$ cat config.mk
export PLATFORM = asap7
export DESIGN_NAME = reg_group_decoder
export DESIGN_NICKNAME = d
export VERILOG_FILES = /design/src/rtl/ctrl_sys_pkg.sv /design/src/rtl/sat_cnt16.sv /design/src/rtl/reg_group_decoder.sv
export SDC_FILE = /design/constraint.sdc
export NUM_CORES = 1
export LEC_CHECK = 0
export BUFFER_PORTS_ARGS = -buffer_cell BUFx4_ASAP7_75t_R
export CELL_PAD_IN_SITES_DETAIL_PLACEMENT = 2
export CELL_PAD_IN_SITES_GLOBAL_PLACEMENT = 2
export CORE_UTILIZATION = 33
export CORNER = BC
export DETAILED_ROUTE_END_ITERATION = 10
export GPL_ROUTABILITY_DRIVEN = 0
export HOLD_SLACK_MARGIN = 10.0
export PLACE_DENSITY_LB_ADDON = 0.1
export SLEW_MARGIN = 25
export SYNTH_ARGS = -nofsm -noshare
export SYNTH_HDL_FRONTEND = slang
export SYNTH_SLANG_ARGS = --single-unit
$ cat constraint.sdc
# times in ps, capacitances in fF
create_clock -name clk -period 645 [get_ports clk]
set_input_delay 64.5 -clock clk [delete_from_list [all_inputs] [get_ports clk]]
set_output_delay 64.5 -clock clk [all_outputs]
set_load 2 [all_outputs]
$ cat src/rtl/ctrl_sys_pkg.sv
// ---------------------------------------------------------------------------
// ctrl_sys_pkg
// Definitions shared by the control-system request path:
//   - one-hot state codes for the register-group decoder FSM
//   - default group-index width and the unmapped-access read pattern
// ---------------------------------------------------------------------------
package ctrl_sys_pkg;

    localparam logic [3:0] ST_IDLE   = 4'b0001;
    localparam logic [3:0] ST_SETUP  = 4'b0010;
    localparam logic [3:0] ST_ACCESS = 4'b0100;
    localparam logic [3:0] ST_DONE   = 4'b1000;

    localparam int          GRP_SEL_W_DEF = 3;
    localparam logic [15:0] ERR_DATA_DEF  = 16'hDEAD;

    typedef enum logic [3:0] {
        S_IDLE   = ST_IDLE,
        S_SETUP  = ST_SETUP,
        S_ACCESS = ST_ACCESS,
        S_DONE   = ST_DONE
    } state_t;

endpackage

$ cat src/rtl/sat_cnt16.sv
// ---------------------------------------------------------------------------
// sat_cnt16
// 16-bit counter that sticks at 16'hFFFF. Clear has priority over increment.
// Ports:
//   clk, rst   clock, asynchronous active-high reset
//   i_clr      synchronous clear
//   i_inc      increment request
//   o_cnt      current count
// ---------------------------------------------------------------------------
module sat_cnt16 (
    input  logic        clk,
    input  logic        rst,
    input  logic        i_clr,
    input  logic        i_inc,
    output logic [15:0] o_cnt
);

    logic [15:0] r_cnt;

    // NOTE: sequential state uses non-blocking assignments so every register
    // samples the pre-edge value of its inputs, independent of block order.
    always_ff @(posedge clk or posedge rst) begin
        if (rst) begin
            r_cnt <= '0;
        end else if (i_clr) begin
            r_cnt <= '0;
        end else if (i_inc && (r_cnt != 16'hFFFF)) begin
            r_cnt <= r_cnt + 16'd1;
        end
    end

    assign o_cnt = r_cnt;

endmodule

$ cat src/rtl/reg_group_decoder.sv
// ---------------------------------------------------------------------------
// reg_group_decoder
// Converts one arbitrated request into an APB-style setup/access cycle on the
// register group chosen by the upper address bits. Unmapped group indices
// complete locally with ERR_DATA and bump a saturating error counter.
// Ports:
//   clk, rst                       clock, asynchronous active-high reset
//   req_addr/write/sel/wdata       upstream request (req_sel held to ready)
//   req_ready, req_rdata           one-cycle completion pulse + read data
//   grp_sel/enable/write/addr/wdata  group-side bus (one-hot select)
//   grp_ready, grp_rdata           per-group ready and flattened read data
//   err_clr, err_cnt               clear / count of unmapped accesses
// ---------------------------------------------------------------------------
module reg_group_decoder
    import ctrl_sys_pkg::*;
#(
    parameter int                    ADDR_WIDTH = 21,
    parameter int                    DATA_WIDTH = 16,
    parameter int                    GRP_SEL_W  = GRP_SEL_W_DEF,
    parameter int                    GRP_NUM    = 5,
    parameter int                    OFF_WIDTH  = ADDR_WIDTH - GRP_SEL_W,
    parameter logic [DATA_WIDTH-1:0] ERR_DATA   = ERR_DATA_DEF
) (
    input  logic                          clk,
    input  logic                          rst,
    input  logic [ADDR_WIDTH-1:0]         req_addr,
    input  logic                          req_write,
    input  logic                          req_sel,
    input  logic [DATA_WIDTH-1:0]         req_wdata,
    output logic                          req_ready,
    output logic [DATA_WIDTH-1:0]         req_rdata,
    output logic [GRP_NUM-1:0]            grp_sel,
    output logic                          grp_enable,
    output logic                          grp_write,
    output logic [OFF_WIDTH-1:0]          grp_addr,
    output logic [DATA_WIDTH-1:0]         grp_wdata,
    input  logic [GRP_NUM-1:0]            grp_ready,
    input  logic [GRP_NUM*DATA_WIDTH-1:0] grp_rdata,
    input  logic                          err_clr,
    output logic [15:0]                   err_cnt
);

    state_t                  r_state;
    logic                    r_armed;
    logic [DATA_WIDTH-1:0]   r_req_rdata;
    logic [GRP_NUM-1:0]      r_grp_sel;
    logic                    r_grp_enable;
    logic                    r_grp_write;
    logic [OFF_WIDTH-1:0]    r_grp_addr;
    logic [DATA_WIDTH-1:0]   r_grp_wdata;

    logic [GRP_SEL_W-1:0]    w_req_idx;
    logic [OFF_WIDTH-1:0]    w_req_off;
    logic                    w_mapped;
    logic                    w_launch;
    logic                    w_err_inc;
    logic [GRP_NUM-1:0]      w_req_onehot;
    logic                    w_grp_ready;
    logic [DATA_WIDTH-1:0]   w_grp_rdata;

    assign w_req_idx = req_addr[ADDR_WIDTH-1 -: GRP_SEL_W];
    assign w_req_off = req_addr[OFF_WIDTH-1:0];
    // One extra bit so GRP_NUM == 2**GRP_SEL_W compares correctly.
    assign w_mapped  = ({1'b0, w_req_idx} < (GRP_SEL_W+1)'(GRP_NUM));
    assign w_launch  = (r_state == S_IDLE) && req_sel && r_armed;
    assign w_err_inc = w_launch && !w_mapped;

    // NOTE: every signal driven in always_comb gets a default first, so no
    // path through the block leaves it unassigned and a latch is inferred.
    always_comb begin
        w_req_onehot = '0;
        for (int g = 0; g < GRP_NUM; g++) begin
            w_req_onehot[g] = (w_req_idx == GRP_SEL_W'(g));
        end
    end

    // The registered one-hot select doubles as the group index: ready and
    // read data of non-selected groups are masked out here.
    always_comb begin
        w_grp_ready = |(grp_ready & r_grp_sel);
        w_grp_rdata = '0;
        for (int g = 0; g < GRP_NUM; g++) begin
            if (r_grp_sel[g]) begin
                w_grp_rdata = w_grp_rdata | grp_rdata[g*DATA_WIDTH +: DATA_WIDTH];
            end
        end
    end

    always_ff @(posedge clk or posedge rst) begin
        if (rst) begin
            r_state      <= S_IDLE;
            r_armed      <= 1'b1;
            r_req_rdata  <= '0;
            r_grp_sel    <= '0;
            r_grp_enable <= 1'b0;
            r_grp_write  <= 1'b0;
            r_grp_addr   <= '0;
            r_grp_wdata  <= '0;
        end else begin
            // Any low sample of req_sel re-arms; this keeps the trailing
            // req_sel cycle after DONE from starting a second transfer.
            if (!req_sel) begin
                r_armed <= 1'b1;
            end

            case (r_state)
                S_IDLE: begin
                    if (w_launch) begin
                        if (w_mapped) begin
                            r_grp_sel   <= w_req_onehot;
                            r_grp_write <= req_write;
                            r_grp_addr  <= w_req_off;
                            r_grp_wdata <= req_wdata;
                            r_state     <= S_SETUP;
                        end else begin
                            // Local completion; the group bus stays quiet.
                            r_req_rdata <= ERR_DATA;
                            r_armed     <= 1'b0;
                            r_state     <= S_DONE;
                        end
                    end
                end

                S_SETUP: begin
                    if (!req_sel) begin
                        r_grp_sel <= '0;
                        r_state   <= S_IDLE;
                    end else begin
                        r_grp_enable <= 1'b1;
                        r_state      <= S_ACCESS;
                    end
                end

                S_ACCESS: begin
                    if (!req_sel) begin
                        r_grp_sel    <= '0;
                        r_grp_enable <= 1'b0;
                        r_state      <= S_IDLE;
                    end else if (w_grp_ready) begin
                        r_req_rdata  <= r_grp_write ? '0 : w_grp_rdata;
                        r_grp_sel    <= '0;
                        r_grp_enable <= 1'b0;
                        r_armed      <= 1'b0;
                        r_state      <= S_DONE;
                    end
                end

                S_DONE: begin
                    r_state <= S_IDLE;
                end

                default: begin
                    r_state      <= S_IDLE;
                    r_grp_sel    <= '0;
                    r_grp_enable <= 1'b0;
                end
            endcase
        end
    end

    sat_cnt16 u_err_cnt (
        .clk   (clk),
        .rst   (rst),
        .i_clr (err_clr),
        .i_inc (w_err_inc),
        .o_cnt (err_cnt)
    );

    assign req_ready  = (r_state == S_DONE);
    assign req_rdata  = r_req_rdata;
    assign grp_sel    = r_grp_sel;
    assign grp_enable = r_grp_enable;
    assign grp_write  = r_grp_write;
    assign grp_addr   = r_grp_addr;
    assign grp_wdata  = r_grp_wdata;

endmodule
# Word level (Yosys, flattened, before mapping)
# Cells that the tools add are included.
# Widths: inputs -> output; s select.
[totals]
out_inout_bits = 74
regBits = 78
in_bits = 127
wordCells = 85
[classes]
n_mux = 35
order_cmp = 1
n_addsub = 1
eq_ne = 17
reduce_logical = 15
bitwise = 7
[ops]
columns = ["operator", "n"]
rows = [
  ["$mux 16", 12],
  ["$or 16x16->16", 4],
  ["$pmux 16 s2", 1],
  ["$mux 5", 5],
  ["$pmux 5 s4", 1],
  ["$add 16x1->16 const B", 1],
  ["$mux 4", 4],
  ["$ne 16x16->1 const B", 1],
  ["$ne 2x2->1 const B", 7],
  ["$pmux 4 s3", 1],
  ["$reduce_and 5->1", 2],
  ["$mux 1", 8],
  ["$eq 3x2->1 const B", 2],
  ["$reduce_and 3->1", 2],
  ["$and 5x5->5", 1],
  ["$reduce_or 5->1", 1],
  ["$eq 4x1->1 const B", 1],
  ["$eq 4x2->1 const B", 1],
  ["$eq 4x3->1 const B", 1],
  ["$eq 4x4->1 const B", 1],
  ["$logic_and 1x1->1", 4],
  ["$reduce_bool 2->1", 2],
  ["$eq 3x1->1 const B", 1],
  ["$eq 3x3->1 const B", 1],
  ["10 further kinds", 11],
]

# Depth between registers and ports, before layout
# Gate-level depths: netlist of run 1.
[depth]
depth_word = 13
ltp_mapped = 7
ltp_nobuf = 5

# By module
# From an unflattened synthesis of run 1, not the netlist that was laid out.
[hier_totals]
hier_cells = 444
area_unflattened_um2 = 62.927
[by_module_without_submodules]
columns = ["module", "seq_area_each_um2", "instances", "cells_per_inst", "area_each_um2"]
rows = [
  ["reg_group_decoder", 23.503, 1, 351, 50.111],
  ["sat_cnt16", 6.065, 1, 93, 12.816],
]

# Least setup slack after synthesis of run 1
# OpenSTA, ideal clock, no wires.
[synth_timing]
kind = "register to register"
from = "register u_err_cnt.r_cnt[0], in the netlist u_err_cnt.o_cnt[0]"
to = "register u_err_cnt.r_cnt[1], in the netlist u_err_cnt.o_cnt[1]"
arrival_time_ps = 206.6
setup_time_ps = 14.8
path_buffers = 1
stages_incl_launch_ff = 7
required_time_ps = 630.2
slack_ps = 423.6
cell_sequence = "DFFASRHQNx1 > OR5x2 > OR5x1 > AND3x2 > BUFx6f > NAND2x1 > AND3x2"
[synth_between]
elab_chain_cells = 3
[synth_rtl]
columns = ["item", "line_no", "source"]
rows = [
  ["from (decl)", "sat_cnt16.sv:18", "logic [15:0] r_cnt;"],
  ["from (signal assigned)", "sat_cnt16.sv:28", "r_cnt <= r_cnt + 16'd1;"],
  ["$add 16x1->16 or $ne 16x16->1 (tied branches)", "sat_cnt16.sv:28, sat_cnt16.sv:27", ""],
  ["$mux 16 or $logic_and 1x1->1 (tied branches)", "sat_cnt16.sv:27", "end else if (i_inc && (r_cnt != 16'hFFFF)) begin"],
  ["$mux 16 or $reduce_bool 2->1 (tied branches)", "--", ""],
]
# Parallel ways exist; a longest one is shown, timed or not. The select of a mux whose other input is x is not followed.
# A chain may end at the register's enable or synchronous reset.

# Worst setup path in the final report of run 1
[layout_timing]
from = "register r_state[3]"
to = "register r_grp_write, in the netlist grp_write"
[layout_between]
elab_chain_cells = 4
[layout_rtl]
columns = ["item", "line_no", "source"]
rows = [
  ["from (decl)", "reg_group_decoder.sv:43", "state_t r_state;"],
  ["from (signal assigned)", "reg_group_decoder.sv:91", "r_state <= S_IDLE;"],
  ["from (signal assigned)", "reg_group_decoder.sv:114", "r_state <= S_SETUP;"],
  ["from (signal assigned)", "reg_group_decoder.sv:119", "r_state <= S_DONE;"],
  ["$eq 4x1->1 (*)", "reg_group_decoder.sv:65, reg_group_decoder.sv:106", ""],
  ["$logic_and 1x1->1 (2 in series)", "reg_group_decoder.sv:65", "assign w_launch = (r_state == S_IDLE) && req_sel && r_armed;"],
  ["$reduce_and 3->1 (no line) (*)", "--", ""],
  ["to (signal assigned)", "reg_group_decoder.sv:111", "r_grp_write <= req_write;"],
  ["to (decl)", "reg_group_decoder.sv:48", "logic r_grp_write;"],
]
# Every way passes the cells marked *; elsewhere a longest branch is shown, timed or not.

==> results.md, run 1 <==
* Status: finished clean
* R2R Path End: grp_write$_DFFE_PP0P_
* Clock transition at path regs at 20 ps
* Critical path class: register to register
* Worst skew pair latency at 50 ps
* Ys async rst share at 100.0%
* Placed cells at 788
* WL/cell at 2.301 µm
* Logic pwr share at 52.4%
* CTS Buf Count at 9
* Crit-path slowest cell: NAND2x1
* Cell with the most instances after synthesis: INVx1
* P_sw at 0.2749 mW
* Ys Warns at 1
* VDD IR max at roughly 2200 µV
* Vias per inst at 6.769
* Post-route clock period utilization at 57.16%
* Place WS at 264.1 ps
* Post-synth top cells: INVx1 (87), DFFASRHQNx1 (78), AO21x1 (76)
* Worst R2R Start: r_state[3]$_DFFE_PP0P_
* FF-to-FF path depth at 4
* Cell variety after synth at 34
* Sequential Power Share at 32.4%
* Synth area leader: DFFASRHQNx1
* Setup Fix Bufs, Post-CTS at 0
* Number of global-route vias before repair at about 5500
* Post-synth top area share at 48.02%
* Port bufs at 200
* DR iter-0 viols at 109
* Flop-to-flop setup slack at 276 ps
* Final Hold Fails at 0
* Top sig layer: M5
* M4 wire length at 222 µm
* DRC at 0
* Number of cell rows at 50
* WHS Path Cells at 2
* F_max at 2.712 GHz
* Switch share at 35.25%
* Post_cts resized at 0
* Final instance area at 88.91 µm²
* WP data arrival at 403 ps
* Clk root buf: BUFx4
* Final #Nets at between 800 and 900
* Total Wirelength at 1850 µm
* Vert. Die Dim at 15.66 µm
* Worst Path Max Fanout at 40
* Largest net degree at the start of global routing at 41
* Share of layout cells above drive strength 1 at 43.47%
* Leakage at ~47 nW
* Main flop type after synthesis: DFFASRHQNx1
* Power share of the clock group at 15.1%
* CTS tree: done
* Max Cap Viol at 0
* Setup violations, final at 0
* Placed Area at 87.07 µm²
* I/O pin count at 201
* CP startpoint kind: register
* Hold-critical path endpoint: r_armed$_DFF_PP1_
* Die area at roughly 250 µm²
* Global Route Usage Sum at 9.232%
* Crit path time final at around 370 ps
* Number of synthesized register bits at 78
* Initial core utilization at 33.52%
* Worst clock skew at 4.776 ps
* Required @ worst endpoint at 680 ps
* M3 WL at 855 µm
* First-pass GRT wire length at slightly below 3000 µm
* Htree depth at 3
* Slowest Stage Delay on Critical Path at 142 ps
* GRT overflow at 0
* Vias after detailed routing at between 5000 and 6000
* Final setup margin at around 280 ps
* Worst path cell trace: AND2x2, AND5x1, NAND2x1, OA21x2
* PwrDens at 8770 mW/mm²
* Synth Cell Area at 61.57 µm²
* Post-synthesis cell count at about 430
* Hold Path Class: input port to register
* Wl on M2 at around 680 µm
* CTS Sinks at around 80
* Syn_area_per_cell at between 0.1 and 0.15 µm²
* Clock buffer depth at 2
* Die X at 15.66 µm
* CTS Hold Bufs at 0
* P_int at just over 0.5 mW
* Area Growth Syn to Fin at 44.40%
* Worst Hold Launch: req_sel
* CP endpoint kind: register
* Fin cells at 804
* First-pass DRT Iterations at 4
* Final max-slew violation count at 0
* Register area share after synthesis at 48.02%
* Antenna Nets Post-Route at 0
* Inserted Diodes at 0
* Rel. slew slack at 30.26%
* Total negative slack at 0 ps
* Detailed placement HPWL at approximately 1500 µm
* Top post-synthesis cells by area: DFFASRHQNx1 (48%), AO21x1 (11%), OA21x2 (8.1%), INVx1 (6.2%), AO222x2 (4.8%)
* Measured slew at the worst slew-check pin at 223.2 ps
* Core Area at about 180 µm²
* RSZ-0062 raised after global routing: false
## registers in the layout (all words and copies together), names as in the netlist
name / count
grp_addr: 18
grp_wdata: 16
req_rdata: 16
u_err_cnt.o_cnt: 16
grp_sel: 5
r_state: 4
grp_enable: 1
grp_write: 1
r_armed: 1
## layer usage
metal	GRT usage, %	vias to the layer above
M1	-	1995
M2	19.20	2965
M3	17.68	368
M4	5.265	114
M5	3.314	0
M6	0	0
M7	0	-
## worst max-delay path: cells and delay by family, from the launching register on
kind | cells | cell delay, ps
simple gates | 3 | 255
flops | 1 | 53
compound gates | 1 | 35
## cells by family (layout without fill, tap and decap cells)
kind of cell	Yosys count	after routing	synth area share, %
other	1	78	0.07104
flip-flops	78	78	48.02
AND/OR/NAND/NOR	63	63	10.40
XOR/XNOR	2	2	0.5210
AO/OA/AOI/OAI	178	178	31.80
buffers and inverters	111	305	9.188
## how the worst max path moves through the flow
stage / from / end / slack, ps
CTS: r_state[3]$_DFFE_PP0P_ / grp_wdata[5]$_DFFE_PP0P_ / 276
detailed placement: req_sel / grp_wdata[5]$_DFFE_PP0P_ / 264
global route: r_state[1]$_DFFE_PP0P_ / grp_wdata[2]$_DFFE_PP0P_ / 261
global placement: req_sel / grp_addr[3]$_DFFE_PP0P_ / 269
floorplan: rst / r_armed$_DFF_PP1_ / 374
finish: r_state[3]$_DFFE_PP0P_ / grp_write$_DFFE_PP0P_ / 276
## layout make-up
class	count	area [µm²]
Sequential cell	78	29.57
Inverter	87	3.820
Timing Repair Buffer	202	21.05
Clock buffer	10	1.094
Tie cell	78	3.412
Tap cell	100	2.916
Clock inverter	6	0.7436
Multi-Input combinational cell	243	26.30
Fill cell	1232	94.80
## power by group through the flow
| stage | registers (mW) | clock network (mW) | logic (mW) |
|---|---|---|---|
| final | 0.253 | 0.118 | 0.409 |
| after global routing | 0.255 | 0.125 | 0.429 |
| after CTS | 0.254 | 0.119 | 0.413 |
| after detailed placement | 0.259 | 0 | 0.411 |
| after global placement | 0.258 | 0 | 0.406 |
| after floorplan | 0.253 | 0 | 0.277 |
## placed cells by master, fill, tap and decap left out, drive strengths merged
master     netlist  layout
AOI211           2       2
AND5             7       7
NOR3             1       1
TIEHI            1      78
OA211            3       3
NOR2             4       4
AO221           17      17
AO21            76      76
AND4             3       3
XNOR2            2       2
OR3              9       9
AND3            13      13
OR5              2       2
BUF             24     212
OA21            49      49
AO22             3       3
OAI21            1       1
OR4             11      11
CKINVDC          0       1
AOI221           1       1
DFFASRHQN       78      78
INV             87      92
OR2              2       2
AND2             4       4
AOI21            9       9
NAND2            6       6
NAND3            1       1
AO222           17      17
## through the flow
step / util, % / hold WS (ps) / power, mW
floorplan: - / 38.08 / 0.5302
global route: 48.40 / 24.72 / 0.8094
finish: 48.40 / 27.09 / 0.7798
CTS: 48.40 / 25.72 / 0.7854
global placement: 47.05 / 39.67 / 0.6638
detailed placement: 47.40 / 40.18 / 0.6699
Power figures use the tool's default switching activity.
==> run 2, diff against run 1 <==
CORE_UTILIZATION = 31   (was 33)
clock period = 378 ps   (was 645 ps; I/O delays follow)
==> run 2 against run 1 <==
Net effect:
- register-to-register slack got worse by 180 ps
- cell area grew 3.4%
- non-clock buffer count is 40 higher
- largest power group unchanged
- largest cell class unchanged
- sequential power is 71% higher
- core utilization shrank 0.84 points
- hold slack got worse by 14 ps
==> results.md, run 2 (synthesized netlist as in run 1, its figures left out) <==
* Wl on M2 at 706 µm
* P_sw at between 0.4 and 0.5 mW
* Post_cts resized at 0
* Max Cap Viol at 0
* Vert. Die Dim at 16.09 µm
* Critical path class: register to register
* CTS Sinks at 78
* Number of global-route vias before repair at 5717
* Final instance area at around 92 µm²
* VDD IR max at roughly 3300 µV
* Crit path time final at ~280 ps
* First-pass GRT wire length at 3037 µm
* Worst path cell trace: AND2x2, AND5x1, NAND2x1, BUFx3, OA21x2
* Sequential Power Share at between 30 and 40%
* PwrDens at 15360 mW/mm²
* I/O pin count at 201
* Area Growth Syn to Fin at 49.33%
* Fin cells at 845
* Place WS at 97.06 ps
* Filler Cells Inserted at roughly 1300
* Setup Fix Bufs, Post-CTS at 0
* Total design power at 1.412 mW
* Commonest non-fill, non-tap cell in the layout: BUFx4
* Clock buffer depth at 2
* GRT overflow at 0
* Initial core utilization at a little under a third
* Global Route Usage Sum at just over 9%
* Hold Path Class: input port to register
* Port bufs at 200
* CTS Hold Bufs at 37
* Placed cells at 793
* Final Hold Fails at 0
* WL/cell at ~2.3 µm
* Detailed placement HPWL at around 1500 µm
* WP data arrival at 328 ps
* Slowest Stage Delay on Critical Path at 74 ps
* CTS Buf Count at 9
* Flop-to-flop setup slack at ~95 ps
* Hold-critical path endpoint: u_err_cnt.o_cnt[5]$_DFFE_PP0P_
* RSZ-0062 raised after global routing: false
* First-pass DRT Iterations at 4
* Worst Hold Launch: err_clr
* M4 wire length at between 200 and 250 µm
* Worst R2R Start: r_state[3]$_DFFE_PP0P_
* Post-route clock period utilization at 74.91%
* Largest net degree at the start of global routing at 54
* Core Area at 193.3 µm²
* Placed Area at between 80 and 90 µm²
* Rel. slew slack at 40.38%
* Power share of the clock group at 19.4%
* Final setup margin at 94.85 ps
* Setup violations, final at 0
* Post-layout util at 47.56%
* Logic pwr share at 50.0%
* Measured slew at the worst slew-check pin at 190.8 ps
* Number of cell rows at 51
* Worst Path Max Fanout at 23
* CP startpoint kind: register
* Status: finished clean
* Total Wirelength at 1938 µm
* Setup crit start: r_state[3]$_DFFE_PP0P_
* Clk root buf: BUFx4
* Htree depth at 3
* Worst skew pair latency at ~49 ps
* DRC at 0
* Vias after detailed routing at 5546
* Hold WS at 13.51 ps
* DR iter-0 viols at 131
* Die area at about 260 µm²
* F_max at 3.532 GHz
* Die X at 16.09 µm
* Final #Nets at 866
* Clock transition at path regs at 19 ps
* WHS Path Cells at 3
* FF-to-FF path depth at 5
* Switch share at 32.66%
* Final max-slew violation count at 0
* P_int at 0.9511 mW
* Share of layout cells above drive strength 1 at a little under half
* M3 WL at just over 900 µm
* Max reg flops at 18
* Worst clock skew at 4.211 ps
* R2R Path End: grp_wdata[6]$_DFFE_PP0P_
* Most frequent cells in the layout: BUFx4 (209), INVx1 (86), DFFASRHQNx1 (78), TIEHIx1 (78), AO21x1 (76)
* Antenna Nets Post-Route at 0
* Total negative slack at 0 ps
* Leakage at 49.51 nW
* Vias per inst at 6.563
* CTS tree: done
* Inserted Diodes at 0
* Required @ worst endpoint at 422 ps
* Crit-path slowest cell: AND5x1
* CP endpoint kind: register
==> run 2: cell count changes in the layout (fill, tap and decap cells not counted) <==
cell,delta
BUFx2,+37
INVx3,-2
INVx5,-1
INVx4,-2
BUFx3,+5
BUFx12,+6
CKINVDCx5p33,-1
BUFx8,-1
BUFx16f,-2
==> run 2: final cells by class <==
| type | count | area (µm²) | share of cell area [%] |
|---|---|---|---|
| clock buffer | 15 | 2.318 | 2.521 |
| inverter | 87 | 3.820 | 4.155 |
| multi-input combinational | 243 | 26.30 | 28.61 |
| sequential | 78 | 29.57 | 32.16 |
| tap | 102 | 2.974 | 3.235 |
| tie | 78 | 3.412 | 3.711 |
| timing repair buffer | 242 | 23.55 | 25.61 |
==> run 2: critical path: cells and delay by family (launching register included) <==
kind	cells	cell delay, ps
AND/OR/NAND/NOR	3	147
flip-flops	1	52
buffers and inverters	1	41
AO/OA/AOI/OAI	1	26
==> run 2: routing by layer <==
layer	share of wire [%]	track usage, %	up-vias
M1	-	-	2074
M2	36	18.50	3041
M3	48	18.27	334
M4	11	5.000	97
M5	4.7	3.329	0
M6	0	0	0
M7	0	0	-
==> run 2: worst max-delay path by stage <==
stage	to	depth (start not counted)
floorplan	r_armed$_DFF_PP1_	1
global placement	grp_wdata[3]$_DFFE_PP0P_	5
detailed placement	grp_wdata[4]$_DFFE_PP0P_	5
CTS	req_rdata[7]$_DFFE_PP0P_	5
global route	grp_wdata[2]$_DFFE_PP0P_	5
finish	grp_wdata[6]$_DFFE_PP0P_	5
==> run 2: power groups by stage <==
| stage | Clock [mW] | Combinational [mW] | Sequential [mW] |
|---|---|---|---|
| 6_report | 0.274 | 0.706 | 0.432 |
| 4_1_cts | 0.276 | 0.712 | 0.433 |
| 5_1_grt | 0.285 | 0.741 | 0.437 |
| 3_3_place_gp | 0 | 0.692 | 0.439 |
| 2_1_floorplan | 0 | 0.473 | 0.432 |
| 3_5_place_dp | 0 | 0.702 | 0.441 |
==> run 3, diff against run 2 <==
CORE_UTILIZATION = 28   (was 31)
clock period = 230 ps   (was 378 ps; I/O delays follow)
==> run 3 against run 2 <==
Net effect:
- sequential power up 64%
- combinational power grew 73%
- cell count up 8.0%
- critical path depth increased by 1
- hold slack lost 0.57 ps
- global-route usage fell by 0.34 points
- register-to-register slack got worse by 86 ps
- non-clock buffer count rose by 61
- routed wire length up 4.9%
- via count up 4.0%
- first-iteration DRC count grew 2.3%
==> results.md, run 3 (synthesized netlist as in run 1, its figures left out) <==
* First-pass DRT Iterations at 4
* Slowest Stage Delay on Critical Path at 51 ps
* Worst clock skew at 2.969 ps
* Commonest non-fill, non-tap cell in the layout: BUFx4
* Core Area at between 200 and 250 µm²
* Final Hold Fails at 0
* Most frequent cells in the layout: BUFx4 (209), INVx1 (86), DFFASRHQNx1 (78), TIEHIx1 (78), BUFx2 (77)
* Critical path buffer and inverter count at 2
* Largest net degree at the start of global routing at 37
* Flop-to-flop setup slack at between 9 and 10 ps
* Max reg flops at 18
* Max Cap Viol at 0
* Final #Nets at 927
* PwrDens at 23180 mW/mm²
* Vias after detailed routing at 5768
* Share of layout cells above drive strength 1 at 50.68%
* Clk root buf: BUFx4
* Worst R2R Start: r_state[1]$_DFFE_PP0P_
* Antenna Nets Post-Route at 0
* Required @ worst endpoint at 266 ps
* Crit-path slowest cell: DFFASRHQNx1
* Clock transition at path regs at around 19 ps
* Status: finished clean
* VDD IR max at 5277 µV
* CTS Buf Count at 9
* FF-to-FF path depth at 6
* I/O pin count at 201
* Setup violations, final at 0
* Place WS at 14.78 ps
* F_max at between 4 and 5 GHz
* Setup Fix Bufs, Post-CTS at 0
* Die X at 16.83 µm
* WL/cell at between 2 and 2.5 µm
* Vert. Die Dim at 16.83 µm
* Rel. slew slack at between 60% and 70%
* Hold-critical path endpoint: grp_sel[0]$_DFFE_PP0P_
* Clock buffer depth at 2
* CTS tree: done
* Post-route clock period utilization at 96.04%
* Inserted Diodes at 0
* Most frequent CP cell: BUFx6f
* DRC at 0
* Leakage at between 50 and 60 nW
* Initial core utilization at 28.54%
* Critical path class: register to register
* Crit path time final at 220.9 ps
* Total negative slack at 0 ps
* Worst skew pair latency at 48 ps
* Worst path cell trace: AND2x2, AND5x1, BUFx6f, NAND2x2, BUFx6f, OA21x2
* CP endpoint kind: register
* Number of global-route vias before repair at 6167
* WP data arrival at 257 ps
* Vias per inst at roughly 6.3
* R2R Path End: grp_wdata[4]$_DFFE_PP0P_
* WHS Path Cells at 4
* Final setup margin at 9.116 ps
* Measured slew at the worst slew-check pin at 116.6 ps
* Worst Path Max Fanout at 36
* Number of cell rows at 54
* First-pass GRT wire length at 3186 µm
* Area Growth Syn to Fin at 56.31%
* Global Route Usage Sum at roughly 8.9%
* Total Wirelength at 2032 µm
* Top Family by Delay on Critical Path: simple AND/OR/NAND/NOR gates
* Hold Path Class: input port to register
* Final instance area at 96.24 µm²
* Die area at 283.2 µm²
* CP startpoint kind: register
* Hold WS at 12.94 ps
* Placed Area at about 89 µm²
* DR iter-0 viols at ~130
* Htree depth at 3
* Worst Hold Launch: req_addr[18]
* CTS Sinks at around 80
* RSZ-0062 raised after global routing: false
* Port bufs at 200
* Final max-slew violation count at 0
* Detailed placement HPWL at 1542 µm
* GRT overflow at 0
-- run 3: area by class of cell --
class,instances,area [µm²]
inverter,87,3.820
clock inverter,6,0.4520
multi-input combinational,243,26.36
tap,108,3.149
timing repair buffer,303,28.49
sequential,78,29.57
fill,1469,119.5
clock buffer,10,0.9914
tie,78,3.412
-- run 3: power breakdown --
group | internal (mW) | total, mW | switching [mW]
sequential | 0.639 | 0.709 | 0.0694
clock | 0.113 | 0.305 | 0.192
combinational | 0.693 | 1.22 | 0.523
total | 1.45 | 2.23 | 0.785
-- run 3: worst max-delay path by stage --
stage                                    from                             end  slack [ps]  depth (start not counted)
6_report               r_state[1]$_DFFE_PP0P_        grp_wdata[4]$_DFFE_PP0P_           9                          6
5_1_grt                r_state[1]$_DFFE_PP0P_       req_rdata[15]$_DFFE_PP0P_           3                          6
4_1_cts                r_state[1]$_DFFE_PP0P_        req_rdata[5]$_DFFE_PP0P_          10                          6
3_5_place_dp           r_state[1]$_DFFE_PP0P_        req_rdata[5]$_DFFE_PP0P_          15                          6
3_3_place_gp   u_err_cnt.o_cnt[2]$_DFFE_PP0P_  u_err_cnt.o_cnt[0]$_DFFE_PP0P_          18                          5
2_1_floorplan                             rst               r_armed$_DFF_PP1_         0.9                          1
-- run 3: what timing repair did --
action                                  4_1_cts  5_1_grt
resized for setup                             0        1
hold buffers                                 76        0
endpoints found under the hold margin        73        0
endpoints found under the setup margin        0       13
-- run 3: metrics by stage --
stage | util, % | power [mW] | instances
after floorplan | - | 1.487 | 510
after global placement | 41.35 | 1.901 | 821
after detailed placement | 41.35 | 1.915 | 821
after CTS | 44.59 | 2.245 | 913
after global routing | 44.61 | 2.320 | 913
final | 44.61 | 2.231 | 913
-- run 3: per-layer routing --
metal	routed length [µm]	global-route usage [%]
M7	0	0
M3	996	18.16
M5	117	3.372
M4	191	4.363
M2	726	17.44
M6	0	0
-- run 3: worst reg2reg max path, stage delays in order, from the launching register on --
cell and delay, ps:
DFFASRHQNx1 51, AND2x2 24, AND5x1 28, BUFx6f 24, NAND2x2 32, BUFx6f 21
OA21x2 30
